File: config.mk
export PLATFORM = ihp-sg13g2
export DESIGN_NAME = pulse_sequencer_flat
export DESIGN_NICKNAME = d
export VERILOG_FILES = /design/src/rtl/pulse_sequencer_if.sv /design/src/rtl/pulse_sequencer.sv /design/src/flat_wrapper.sv
export SDC_FILE = /design/constraint.sdc
export NUM_CORES = 1
export LEC_CHECK = 0
export ABC_AREA = 1
export ABC_CLOCK_PERIOD_IN_PS = 1350
export BUFFER_PORTS_ARGS = -buffer_cell sg13g2_buf_4
export CAP_MARGIN = 10
export CORE_MARGIN = 25
export CORE_UTILIZATION = 38
export CTS_CLUSTER_DIAMETER = 200
export DETAILED_ROUTE_END_ITERATION = 8
export HOLD_SLACK_MARGIN = 0.08
export PLACE_DENSITY = 0.64
export SLEW_MARGIN = 10
export SYNTH_ARGS = -nofsm -noshare
export SYNTH_HDL_FRONTEND = slang
export SYNTH_SLANG_ARGS = --single-unit
File: constraint.sdc
create_clock -name clk -period 1.35 [get_ports clk]
set_input_delay 0.3375 -clock clk [delete_from_list [all_inputs] [get_ports clk]]
set_output_delay 0.3375 -clock clk [all_outputs]
set_load 0.01 [all_outputs]
File: src/rtl/pulse_sequencer_if.sv
// Control, config and strobe bundle for pulse_sequencer.
// The master side drives the config/control inputs; the slave side is the sequencer.
interface pulse_sequencer_if #(
  parameter int N     = 8,
  parameter int C     = 8,
  parameter int DEPTH = 4
);
  localparam int AW = $clog2(DEPTH);

  logic          ena;
  logic          cfg_we;
  logic [AW-1:0] cfg_addr;
  logic [N-1:0]  cfg_ticks;
  logic [C-1:0]  cfg_reps;
  logic [AW:0]   num_steps;
  logic          start;
  logic          abort;
  logic          out;
  logic          busy;
  logic          done;
  logic [AW-1:0] step;
  logic [1:0]    dbg_state;

  // Level-style controls: no valid/ready handshake. start is a request that
  // is accepted only while the sequencer is idle and abort is low. A start
  // that is not accepted is dropped, never queued. cfg_we commits one table
  // write on every edge where it is high, in any state.
  modport master (
    output ena, cfg_we, cfg_addr, cfg_ticks, cfg_reps, num_steps, start, abort,
    input  out, busy, done, step, dbg_state
  );

  modport slave (
    input  ena, cfg_we, cfg_addr, cfg_ticks, cfg_reps, num_steps, start, abort,
    output out, busy, done, step, dbg_state
  );
endinterface

File: src/rtl/pulse_sequencer.sv
// Table-driven pulse scheduler: runs (period, repeat) steps in order, emitting one-cycle strobes.
// Define PULSE_SEQUENCER_LOOP_EN to wrap back to step 0 forever instead of finishing after one pass.
module pulse_sequencer #(
  parameter int N     = 8,
  parameter int C     = 8,
  parameter int DEPTH = 4
) (
  input logic          clk,
  input logic          rst,
  pulse_sequencer_if.slave bus
);
  localparam int AW = $clog2(DEPTH);

`ifdef PULSE_SEQUENCER_LOOP_EN
  localparam bit LOOP_EN = 1'b1;
`else
  localparam bit LOOP_EN = 1'b0;
`endif

  typedef enum logic [1:0] {IDLE = 2'd0, LOAD = 2'd1, RUN = 2'd2, DONE = 2'd3} state_t;

  state_t        state, state_nxt;
  logic [N-1:0]  tbl_ticks [DEPTH];
  logic [C-1:0]  tbl_reps  [DEPTH];
  logic [N-1:0]  act_ticks, cnt;
  logic [C-1:0]  act_reps, pcnt;
  logic [AW-1:0] step_q;
  logic [AW:0]   nsteps;
  logic          out_q, done_q;
  logic          pulse_hit, step_end, skip, adv, last, finish;

  always_comb begin
    pulse_hit = (state == RUN) && bus.ena && (cnt == act_ticks);
    step_end  = pulse_hit && ((pcnt + C'(1)) == act_reps);
    skip      = (state == LOAD) && (tbl_reps[step_q] == '0);
    adv       = step_end || skip;
    last      = ({1'b0, step_q} == (nsteps - (AW+1)'(1)));
    // done rises on the edge that retires the final step (or an empty run)
    finish    = (adv && last) || ((state == IDLE) && bus.start && (bus.num_steps == '0));
  end

  // State register
  always_ff @(posedge clk) begin
    if (rst) state <= IDLE;
    else     state <= state_nxt;
  end

  // Next-state logic
  always_comb begin
    state_nxt = state;
    case (state)
      IDLE: if (bus.start) state_nxt = (bus.num_steps == '0) ? DONE : LOAD;
      LOAD, RUN: begin
        if (adv)                state_nxt = (last && !LOOP_EN) ? DONE : LOAD;
        else if (state == LOAD) state_nxt = RUN;
      end
      DONE:    state_nxt = IDLE;
      default: state_nxt = IDLE;
    endcase
    if (bus.abort) state_nxt = IDLE;
  end

  // Output logic
  always_comb begin
    bus.busy      = (state == LOAD) || (state == RUN);
    bus.dbg_state = state;
    bus.out       = out_q;
    bus.done      = done_q;
    bus.step      = step_q;
  end

  // Step table and run datapath
  always_ff @(posedge clk) begin
    if (rst) begin
      for (int i = 0; i < DEPTH; i++) begin
        tbl_ticks[i] <= '0;
        tbl_reps[i]  <= '0;
      end
      act_ticks <= '0;
      act_reps  <= '0;
      cnt       <= '0;
      pcnt      <= '0;
      step_q    <= '0;
      nsteps    <= '0;
      out_q     <= 1'b0;
      done_q    <= 1'b0;
    end else begin
      if (bus.cfg_we) begin
        tbl_ticks[bus.cfg_addr] <= bus.cfg_ticks;
        tbl_reps[bus.cfg_addr]  <= bus.cfg_reps;
      end
      if (bus.abort) begin
        out_q  <= 1'b0;
        done_q <= 1'b0;
      end else begin
        out_q  <= pulse_hit;
        done_q <= finish;
        case (state)
          IDLE: if (bus.start) begin
            nsteps <= (bus.num_steps > (AW+1)'(DEPTH)) ? (AW+1)'(DEPTH) : bus.num_steps;
            step_q <= '0;
          end
          LOAD: begin
            act_ticks <= tbl_ticks[step_q];
            act_reps  <= tbl_reps[step_q];
            cnt       <= '0;
            pcnt      <= '0;
          end
          RUN: if (bus.ena) begin
            cnt  <= pulse_hit ? '0 : cnt + N'(1);
            pcnt <= pulse_hit ? pcnt + C'(1) : pcnt;
          end
          default: ;
        endcase
        if (adv) begin
          if (!last)       step_q <= step_q + AW'(1);
          else if (LOOP_EN) step_q <= '0;
        end
      end
    end
  end
endmodule

File: src/flat_wrapper.sv
// flat-port wrapper written by rule: the top's interface ports become plain ports
module pulse_sequencer_flat 
#(
  parameter int N     = 8,
  parameter int C     = 8,
  parameter int DEPTH = 4
)
  (clk, rst, bus_ena, bus_cfg_we, bus_cfg_addr, bus_cfg_ticks, bus_cfg_reps, bus_num_steps, bus_start, bus_abort, bus_out, bus_busy, bus_done, bus_step, bus_dbg_state);
  pulse_sequencer_if #(.N(N), .C(C), .DEPTH(DEPTH)) bus_i ();
  input logic clk;
  input logic rst;
  input wire logic [$bits(bus_i.ena)-1:0] bus_ena;
  input wire logic [$bits(bus_i.cfg_we)-1:0] bus_cfg_we;
  input wire logic [$bits(bus_i.cfg_addr)-1:0] bus_cfg_addr;
  input wire logic [$bits(bus_i.cfg_ticks)-1:0] bus_cfg_ticks;
  input wire logic [$bits(bus_i.cfg_reps)-1:0] bus_cfg_reps;
  input wire logic [$bits(bus_i.num_steps)-1:0] bus_num_steps;
  input wire logic [$bits(bus_i.start)-1:0] bus_start;
  input wire logic [$bits(bus_i.abort)-1:0] bus_abort;
  output wire logic [$bits(bus_i.out)-1:0] bus_out;
  output wire logic [$bits(bus_i.busy)-1:0] bus_busy;
  output wire logic [$bits(bus_i.done)-1:0] bus_done;
  output wire logic [$bits(bus_i.step)-1:0] bus_step;
  output wire logic [$bits(bus_i.dbg_state)-1:0] bus_dbg_state;
  assign bus_i.ena = bus_ena;
  assign bus_i.cfg_we = bus_cfg_we;
  assign bus_i.cfg_addr = bus_cfg_addr;
  assign bus_i.cfg_ticks = bus_cfg_ticks;
  assign bus_i.cfg_reps = bus_cfg_reps;
  assign bus_i.num_steps = bus_num_steps;
  assign bus_i.start = bus_start;
  assign bus_i.abort = bus_abort;
  assign bus_out = bus_i.out;
  assign bus_busy = bus_i.busy;
  assign bus_done = bus_i.done;
  assign bus_step = bus_i.step;
  assign bus_dbg_state = bus_i.dbg_state;
  pulse_sequencer #(.N(N), .C(C), .DEPTH(DEPTH)) u_core (.clk(clk), .rst(rst), .bus(bus_i));
endmodule
==> impl_results.md, run 1 <==
* Final core occ at 49.9%
* Clock slew seen by the registers of the worst setup and hold paths at 30 ps
* Setup ws final at -128 ps
* Max Cap Viol at 0
* CTS sink cnt at 107
* Well Taps at 0
* Die height at 210 um
* Yosys top cell area share at 53.7%
* RSZ-0062 raised after global routing: yes
* Place WS at -147 ps
* Wire per inst at 21.9 um
* Hold slack at 219 ps
* Placed Cells at 843
* Total die area at 44200 um2
* Worst VDD drop at 13.6 mV
* Relative slew margins at 90.9%
* Hold buffers post-CTS at 0
* Final WL at 19300 um
* Final RePlAce weighted congestion at 0.479
* CP Capture Type: flip-flop
* Vias in the first global route at 4922
* Die width at 210 um
* Metal2 wire length at 10900 um
* Final critical-path share of the clock period at 109%
* H-Tree Depth at 4
* Fmax achieved at 677 MHz
* Synthesized area at 9770 um2
* CTS tree: built
* Fin nets at 903
* Hold Path End: u_core.tbl_ticks[3][3]
* Worst-Skew Late Latency at 300 ps
* Leak pwr at 861 nW
* Metal4 Routed Length at 474 um
* Status: finished with violations
* Largest net degree at the start of global routing at 17
* GRT overflow at 0
* Fin. max-slew vios at 0
* Ports at 34
* Initial Utilization at 38.5%
* HPWL Detailed at 15100 um
* Most common cell in the netlist: dfrbpq_1
* Metal3 WL at 7830 um
* Power Dens Cells at 599 nW/um2
* Max-fanout violation count at 1
* Hold Path Class: in -> reg
* Worst slew pin tran at 228 ps
* Ranking of synthesized cells by area: dfrbpq_1, o21ai_1, nand2_1
* N_diodes at 0
* Num CTS Buffers at 17
* CP arrival at 1660 ps
* Via count at 4722
* Synth Area per Inst at 15.7 um2
* Yosys cell types at 29
* Worst r2r path cells at 12
* Top cells by count, synth: dfrbpq_1, o21ai_1, nand2_1
* Area growth syn-to-layout at 29.7%
* Final Hold Viols at 0
* Syn Inst Count at 624
* # DRC at 0
* Critical path class: reg -> reg
* Routed vias/inst at 5.37
* DRT Pass-1 Iters at 4
* Post-synth top area cell: dfrbpq_1
* Total number of yosys warnings at 1
* Failing checks: fanout limit, setup timing
* Share of cells above drive strength 1 at 14.1%
* Worst Path Required at 1530 ps
* # rows at 42
* R2r setup slk at -130 ps
* CP max FO at 6
* Final min period at 1480 ps
* Final Setup Violations at 7
* Setup crit start kind: flip-flop
* Skew final at 6.04 ps
* Initial DRC count at 227
* Antenna violations before repair at 0
* Core ar. at 25400 um2
* Sequential area share after synthesis at 53.7%
* Final ANT Viol Nets at 0
* First-pass GRT wire length at 30800 um
* GRT Total Usage at 5.96%
* Worst hold stages at 3
* Post-synth top flop: dfrbpq_1
* Finished Layout Cells at 879
* #FFs+latches synth at 107
* Clock buffer depth at 2
* Min-delay src: bus_cfg_ticks[3]
* Root buffer cell: buf_8
* IO buf count at 33
-- layout make-up --
| cell class | count | area (um2) |
|---|---|---|
| Clock buffer | 17 | 749 |
| Tie cell | 107 | 777 |
| Inverter | 73 | 412 |
| Timing Repair Buffer | 158 | 1530 |
| Sequential cell | 107 | 5260 |
| Clock inverter | 5 | 27.2 |
| Multi-Input combinational cell | 412 | 3920 |
| Fill cell | 1485 | 12700 |
-- worst max path at each step --
stage	slack [ps]	endpoint	startpoint
after floorplan	20	flip-flop	u_core.pcnt[0]
after global placement	-100	flip-flop	flip-flop
after detailed placement	-150	flip-flop	flip-flop
after CTS	-100	flip-flop	u_core.pcnt[1]
after global routing	-260	flip-flop	u_core.pcnt[1]
final	-130	flip-flop	flip-flop
-- layer usage --
| metal | GRT usage, % | up-vias | share of wire (%) |
|---|---|---|---|
| Metal5 | 0 | - | 0.042 |
| Metal4 | 0.148 | 4 | 2.5 |
| Metal3 | 9.07 | 72 | 41 |
| Metal2 | 15.3 | 2071 | 57 |
| Metal1 | - | 2575 | - |
-- where the power goes --
part	switching (mW)	total [mW]	internal, mW
registers	0.0358	4.46	4.43
logic	0.256	0.424	0.168
clock network	0.909	2.69	1.79
-- registers in the layout (all words and copies together) (netlist names), named ones only --
signal / flops
u_core.bus.dbg_state: 2
u_core.nsteps: 3
u_core.tbl_ticks: 32
u_core.bus.step: 2
u_core.cnt: 8
u_core.bus.out: 1
u_core.tbl_reps: 32
u_core.act_reps: 8
u_core.pcnt: 8
u_core.bus.done: 1
u_core.act_ticks: 8
-- cells by family (layout without fill, tap and decap cells) --
kind of cell	after synthesis	count (layout)	synth area share [%]
AO/OA/AOI/OAI	174	174	16.2
XOR/XNOR	16	16	2.38
buffers and inverters	104	253	7.25
flip-flops	107	107	53.7
multiplexers	13	13	2.42
other	1	107	0.0743
AND/OR/NAND/NOR	209	209	18.0
-- cells in the final DEF (no fill, tap or decap), types with 16 or more instances in the layout --
cell,instances
a21oi_1,63
dfrbpq_1,99
buf_1,102
nor2_1,27
buf_16,16
inv_1,72
nand2_1,86
nand3_1,16
nand4_1,25
tiehi,107
o21ai_1,103
buf_4,35
-- metrics by stage --
step | TNS (ps) | total power, mW | area [um2]
floorplan | 0 | 4.72 | 10500
global placement | -1120 | 4.89 | 11600
detailed placement | -1860 | 4.90 | 11600
CTS | -400 | 7.63 | 12600
global route | -1930 | 7.81 | 12700
finish | -636 | 7.58 | 12700
-- critical path: stages (launching register included) --
cell	delay, ps
dfrbpq_2	240
buf_8	110
buf_1	70
o21ai_1	120
a21oi_2	70
nor2_2	70
and3_1	130
nand4_1	160
nand2_2	80
nand3_1	150
nand2_2	60
nand2_2	50
nor2_2	60
-- repair_timing --
item                       4_1_cts  5_1_grt
setup endpoints to repair       13       24
pin swaps                       18       12
gates resized for setup         27       19
setup buffers                   13        1
gates cloned                     0        0
Note: power is estimated with default switching activity, not from simulation.
==> inputs of run 2 (changes only) <==
- ABC_CLOCK_PERIOD_IN_PS: 1350 -> 1200
- clock period: 1.35 -> 1.2 ns (I/O delays scaled with it)
==> impl_results.md, run 2 (synthesis results as in run 1) <==
* Switching power at 1.37 mW (was 1.20 mW)
* Worst r2r path cells at 12 (unchanged)
* Worst Path Required at 1390 ps (was 1530 ps)
* Clock power frac at 35.5% (about the same)
* Fillers at 1472 (was 1485)
* Status: finished with violations (unchanged)
* Core ar. at 25400 um2 (unchanged)
* Via count at 4995 (was 4722)
* Worst-Skew Late Latency at 300 ps (about the same)
* Comb power frac at 5.9% (was 5.6%)
* Final critical-path share of the clock period at 126% (was 109%)
* Origin of the critical flop-to-flop path: u_core.pcnt[1]
* R2r setup slk at -310 ps (was -130 ps)
* Failing checks: fanout limit, setup timing (unchanged)
* Sw Share at 16.0% (was 15.8%)
* Ports at 34 (unchanged)
* # rows at 42 (unchanged)
* Critical path origin: u_core.pcnt[1]
* Max Cap Viol at 0 (unchanged)
* Max-fanout violation count at 1 (unchanged)
* Die height at 210 um (unchanged)
* Final Cell Area at 13200 um2 (was 12700 um2)
* Crit Reg-Reg Endpoint: u_core.bus.step[1]
* Setup ws final at -306 ps (was -128 ps)
* CTS tree: built (unchanged)
* N_diodes at 0 (unchanged)
* Skew final at 4.99 ps (was 6.04 ps)
* Setup crit start kind: flip-flop (unchanged)
* Hold Path Class: in -> reg (unchanged)
* Top Registers: u_core.tbl_reps x32, u_core.tbl_ticks x32 (unchanged)
* H-Tree Depth at 4 (unchanged)
* IO buf count at 33 (unchanged)
* Hold buffers post-CTS at 0 (unchanged)
* Crit path to: u_core.bus.step[1]
* Antenna violations before repair at 0 (unchanged)
* Most frequent cells in the layout: buf_1, tiehi, o21ai_1 (was tiehi, o21ai_1, buf_1)
* Finished Layout Cells at 925 (was 879)
* Final min period at 1510 ps (was 1480 ps)
* Int Pwr at 7.20 mW (was 6.38 mW)
* Final ANT Viol Nets at 0 (unchanged)
* Vias in the first global route at 5114 (was 4922)
* HPWL Detailed at 15100 um (about the same)
* Initial DRC count at 222 (was 227)
* Fmax achieved at 664 MHz (was 677 MHz)
* CTS sink cnt at 107 (unchanged)
* Largest net degree at the start of global routing at 17 (unchanged)
* Critical path class: reg -> reg (unchanged)
* CP max FO at 5 (was 6)
* Well Taps at 0 (unchanged)
* Die width at 210 um (unchanged)
* Fin nets at 949 (was 903)
* # DRC at 0 (unchanged)
* Clock slew seen by the registers of the worst setup and hold paths at 30 ps (about the same)
* Root buffer cell: buf_8 (unchanged)
* First-pass GRT wire length at 31600 um (was 30800 um)
* Share of cells above drive strength 1 at 16.3% (was 14.1%)
* Total die area at 44200 um2 (unchanged)
* Final Setup Violations at 25 (was 7)
* Relative slew margins at 92.1% (was 90.9%)
* DRT Pass-1 Iters at 5 (was 4)
* Area growth syn-to-layout at 34.8% (was 29.7%)
* Initial Utilization at 38.5% (unchanged)
* Fin. max-slew vios at 0 (unchanged)
* Placement Cell Area at 11900 um2 (was 11600 um2)
* CP arrival at 1690 ps (was 1660 ps)
* Final WL at 19800 um (was 19300 um)
* Leak pwr at 832 nW (was 861 nW)
* RSZ-0062 raised after global routing: yes (unchanged)
* Flop pwr share at 58.6% (was 58.9%)
* Final Hold Viols at 0 (unchanged)
* Final RePlAce weighted congestion at 0.484 (was 0.479)
* Placed Cells at 871 (was 843)
* Power Dens Cells at 651 nW/um2 (was 599 nW/um2)
* Worst slew pin tran at 198 ps (was 228 ps)
* CP Capture Type: flip-flop (unchanged)
* Worst VDD drop at 15.4 mV (was 13.6 mV)
* GRT Total Usage at 6.11% (was 5.96%)
* Most common cell after layout, fill and taps aside: buf_1 (was tiehi)
* Num CTS Buffers at 17 (unchanged)
* Clock buffer depth at 2 (unchanged)
* Routed vias/inst at 5.40 (was 5.37)
* Wire per inst at 21.4 um (was 21.9 um)
* GRT overflow at 0 (unchanged)
* Tot Pwr at 8.57 mW (was 7.58 mW)
-- run 2: cell count changes in the layout (fill, tap and decap cells not counted), sizes merged --
cell / previous run / this run
buf: 175 / 221
-- run 2: cell type report --
cell class                 count  area (um2)  share of cell area [%]
clock inverter                 5        27.2                   0.207
multi-input combinational    412        4010                    30.5
sequential                   107        5250                    39.9
inverter                      73         412                    3.13
clock buffer                  17         749                    5.69
timing repair buffer         204        1940                    14.7
tie                          107         777                    5.90
-- run 2: what timing repair did --
| action | in CTS | in global routing |
|---|---|---|
| setup buffers | 36 | 7 |
| resized for setup | 41 | 20 |
| pin swaps | 13 | 24 |
| setup endpoints to repair | 24 | 27 |
-- run 2: layer usage --
| metal | GRT usage (%) | wire length (um) |
|---|---|---|
| Metal5 | 0 | 11 |
| Metal4 | 0.256 | 749 |
| Metal3 | 9.03 | 8000 |
| Metal2 | 15.9 | 11000 |
-- run 2: critical path, cell delays in order (launching register included) --
cell	delay [ps]
dfrbpq_2	220
nand3_1	150
buf_2	120
nand2_2	50
xnor2_1	120
nor2_2	90
nand3_1	110
nor2_2	60
nand3_1	100
nand2_2	50
nand3_1	140
a21oi_1	120
nor2_2	50
-- run 2: stage by stage --
stage	worst slack, ps	utilization, %	TNS (ps)	hold slack, ps
final	-306	51.9	-3670	176
after global routing	-496	51.9	-6390	149
after CTS	-261	51.5	-2810	155
after detailed placement	-262	46.8	-5900	282
after global placement	-239	46.8	-4940	278
after floorplan	-118	-	-424	268
-- run 2: power by group through the flow --
stage	sequential (mW)	clock, mW	combinational, mW
after floorplan	5.05	0	0.266
after global placement	5.06	0	0.455
after detailed placement	5.06	0	0.464
after CTS	5.02	3.09	0.493
after global routing	5.02	3.21	0.571
final	5.02	3.04	0.509
-- run 2: worst min-delay path by stage --
stage | from | end | slack (ps) | cells past startpoint
after detailed placement | u_core.tbl_reps[0][0] | u_core.tbl_reps[0][0] | 280 | 2
after global routing | bus_cfg_ticks[5] | u_core.tbl_ticks[3][5] | 150 | 3
final | bus_cfg_ticks[5] | u_core.tbl_ticks[3][5] | 180 | 3
after CTS | bus_cfg_ticks[5] | u_core.tbl_ticks[3][5] | 150 | 3
after floorplan | u_core.tbl_reps[0][0] | u_core.tbl_reps[0][0] | 270 | 2
after global placement | u_core.tbl_ticks[0][2] | u_core.tbl_ticks[0][2] | 280 | 2
==> inputs of run 3 (changes only) <==
--- a/config.mk
+++ b/config.mk
@@ -9,11 +9,10 @@
 export ABC_CLOCK_PERIOD_IN_PS = 1200
 export BUFFER_PORTS_ARGS = -buffer_cell sg13g2_buf_4
-export CAP_MARGIN = 10
 export CORE_MARGIN = 25
-export CORE_UTILIZATION = 38
+export CORE_UTILIZATION = 54
 export CTS_CLUSTER_DIAMETER = 200
 export DETAILED_ROUTE_END_ITERATION = 8
 export HOLD_SLACK_MARGIN = 0.08
-export PLACE_DENSITY = 0.64
+export PLACE_DENSITY = 0.84
 export SLEW_MARGIN = 10
 export SYNTH_ARGS = -nofsm -noshare
==> constraint.sdc (replaced) <==
create_clock -name clk -period 1.2 [get_ports clk]
set_input_delay 0.3 -clock clk [delete_from_list [all_inputs] [get_ports clk]]
set_output_delay 0.3 -clock clk [all_outputs]
set_load 0.05 [all_outputs]
==> impl_results.md, run 3 (synthesis results as in run 1) <==
* Final critical-path share of the clock period at 127% (was 126%)
* Most common cell after layout, fill and taps aside: buf_1 (unchanged)
* Metal3 WL at 7730 um (was 8000 um)
* Critical path buffers and inverters at 1 (unchanged)
* HPWL Detailed at 14700 um (was 15100 um)
* Setup ws final at -327 ps (was -306 ps)
* Top delay family on crit path: simple AND/OR/NAND/NOR gates (unchanged)
* Routed vias/inst at 5.72 (was 5.40)
* Fin nets at 938 (was 949)
* GR Util Metal3 at 11.1% (was 9.03%)
* # rows at 35 (was 42)
* GR Metal2 Demand/Resource at 21.3% (was 15.9%)
* Worst-Skew Late Latency at 330 ps (was 300 ps)
* Root buffer cell: buf_4 (was buf_8)
* Reg area at 5250 um2 (about the same)
* Worst slew pin tran at 245 ps (was 198 ps)
* Min-delay src: bus_cfg_ticks[1] (was bus_cfg_ticks[5])
* Ports at 34 (unchanged)
* Final Hold Viols at 0 (unchanged)
* Most frequent cells in the layout: buf_1, tiehi, o21ai_1 (unchanged)
* Worst Path Required at 1420 ps (was 1390 ps)
* Initial DRC count at 266 (was 222)
* Via count at 5226 (was 4995)
* Die width at 184 um (was 210 um)
* Worst hold stages at 3 (unchanged)
* Max-fanout violation count at 1 (unchanged)
* Wire per inst at 22.4 um (was 21.4 um)
* Fin. max-slew vios at 0 (unchanged)
* Vias in the first global route at 5044 (was 5114)
* Core ar. at 17700 um2 (was 25400 um2)
* CP arrival at 1750 ps (was 1690 ps)
* CP Capture Type: flip-flop (unchanged)
* Fillers at 777 (was 1472)
* CP max FO at 5 (unchanged)
* R2r setup slk at -330 ps (was -310 ps)
* Power Dens Cells at 579 nW/um2 (was 651 nW/um2)
* Final Setup Violations at 24 (was 25)
* Setup TNS at -4660 ps (was -3670 ps)
* Antenna violations before repair at 0 (unchanged)
* Final RePlAce weighted congestion at 0.466 (was 0.484)
* Hold Path Class: in -> reg (unchanged)
* RSZ-0062 raised after global routing: yes (unchanged)
* Metal4 Track Usage GR at 0.106% (was 0.256%)
* Clock slew seen by the registers of the worst setup and hold paths at 40 ps (was 30 ps)
* N_diodes at 0 (unchanged)
* Footprint of the multi-input gates at 4050 um2 (was 4010 um2)
* Relative slew margins at 90.2% (was 92.1%)
* Die height at 184 um (was 210 um)
* Hold slack at 142 ps (was 176 ps)
* H-Tree Depth at 4 (unchanged)
* Share of cells above drive strength 1 at 18.5% (was 16.3%)
* Final WL at 20500 um (was 19800 um)
* Final core occ at 72.4% (was 51.9%)
* Origin of the critical flop-to-flop path: u_core.pcnt[0] (was u_core.pcnt[1])
* Total die area at 34000 um2 (was 44200 um2)
* Well Taps at 0 (unchanged)
* CP most frequent cell: nand3_1 (unchanged)
* GRT Total Usage at 7.82% (was 6.11%)
* CP peak stage delay at 210 ps (was 220 ps)
* Slowest stage cell, crit path: dfrbpq_2 (unchanged)
* Place WS at -300 ps (was -262 ps)
* # DRC at 0 (unchanged)
* GRT overflow at 0 (unchanged)
* Skew final at 5.90 ps (was 4.99 ps)
* Max Cap Viol at 0 (unchanged)
* Top Registers: u_core.tbl_reps x32, u_core.tbl_ticks x32 (unchanged)
* Clock buffer depth at 2 (unchanged)
* CTS tree: built (unchanged)
* Fmax achieved at 655 MHz (was 664 MHz)
* IO buf count at 33 (unchanged)
* CP cell instances: buf_1, xnor2_1, xor2_1, nand2_1, nor2_1, nand3_1, nor2_2, nand3_1, nand2_2, nand3_1, a21oi_1, nor2_2 (was nand3_1, buf_2, nand2_2, xnor2_1, nor2_2, nand3_1, nor2_2, nand3_1, nand2_2, nand3_1, a21oi_1, nor2_2)
* Final ANT Viol Nets at 0 (unchanged)
* First-pass GRT wire length at 31300 um (was 31600 um)
* DRT Pass-1 Iters at 4 (was 5)
* Failing checks: fanout limit, setup timing (unchanged)
* Hold Path End: u_core.tbl_ticks[3][1] (was u_core.tbl_ticks[3][5])
* Worst r2r path cells at 12 (unchanged)
* Setup crit start kind: flip-flop (unchanged)
* Leak pwr at 389 nW (was 832 nW)
* Final min period at 1530 ps (was 1510 ps)
* Area growth syn-to-layout at 31.4% (was 34.8%)
* Busiest grt layer: Metal2 (unchanged)
* Metal4 Routed Length at 1250 um (was 749 um)
* Largest net degree at the start of global routing at 17 (unchanged)
* Initial Utilization at 55.1% (was 38.5%)
* Status: finished with violations (unchanged)
* Num CTS Buffers at 17 (unchanged)
* Critical path class: reg -> reg (unchanged)
* Worst VDD drop at 13.4 mV (was 15.4 mV)
* CTS sink cnt at 107 (unchanged)
* Metal2 wire length at 11400 um (was 11000 um)
[run 3: cell count changes in the layout (fill, tap and decap cells not counted), moves of 2 or more]
cell,previous run,this run
buf_8,11,29
buf_16,16,0
buf_1,138,124
nand2_1,76,71
nand2_2,25,30
nor2_1,24,19
nor2_2,11,16
inv_4,1,4
dfrbpq_1,102,100
dfrbpq_2,5,7
inv_1,72,70
[run 3: what timing repair did]
| item | in CTS | in global routing |
|---|---|---|
| setup buffers | 11 | 13 |
| gates resized for setup | 39 | 45 |
| pin swaps | 31 | 21 |
| hold buffers | 0 | 0 |
| setup endpoints to repair | 24 | 37 |
| gates cloned | 0 | 0 |
[run 3: layout make-up]
| type | count | share of cell area (%) |
|---|---|---|
| flip-flops and latches | 107 | 40.9 |
| clock buffers | 17 | 3.05 |
| clock inverters | 5 | 0.212 |
| multi-input cells | 412 | 31.6 |
| tie cells | 107 | 6.05 |
| repair buffers | 193 | 14.8 |
| inverters | 73 | 3.32 |
[run 3: worst max path at each step]
stage / slack [ps] / end / start / depth (start not counted)
4_1_cts: -250 / flip-flop / u_core.pcnt[0] / 13
6_report: -330 / flip-flop / u_core.pcnt[0] / 12
3_5_place_dp: -300 / u_core.bus.step[0] / flip-flop / 12
2_1_floorplan: -110 / flip-flop / u_core.bus.dbg_state[1] / 14
3_3_place_gp: -180 / u_core.pcnt[6] / bus_ena / 12
5_1_grt: -460 / flip-flop / u_core.pcnt[2] / 13
[run 3: power breakdown]
part / internal (mW) / total (mW) / switching [mW]
clock network: 1.02 / 1.88 / 0.861
registers: 4.97 / 5.01 / 0.0425
logic: 0.220 / 0.539 / 0.319
total: 6.21 / 7.43 / 1.22
[run 3: routing by layer]
layer | vias up | share of wire, %
Metal4 | 4 | 6.1
Metal3 | 217 | 38
Metal1 | 2639 | -
Metal2 | 2366 | 56
Metal5 | - | 0.20
[run 3: through the flow]
stage                     std cells  instance area (um2)  power (mW)
after detailed placement        870                11900        5.53
final                           914                12800        7.43
after floorplan                 730                10600        5.33
after global routing            914                12800        7.64
after CTS                       903                12500        7.42
after global placement          870                11900        5.51
[run 3: tightest hold or removal path, stage by stage]
cell and delay [ps]:
buf_4 60, nand4_1 40, o21ai_1 40
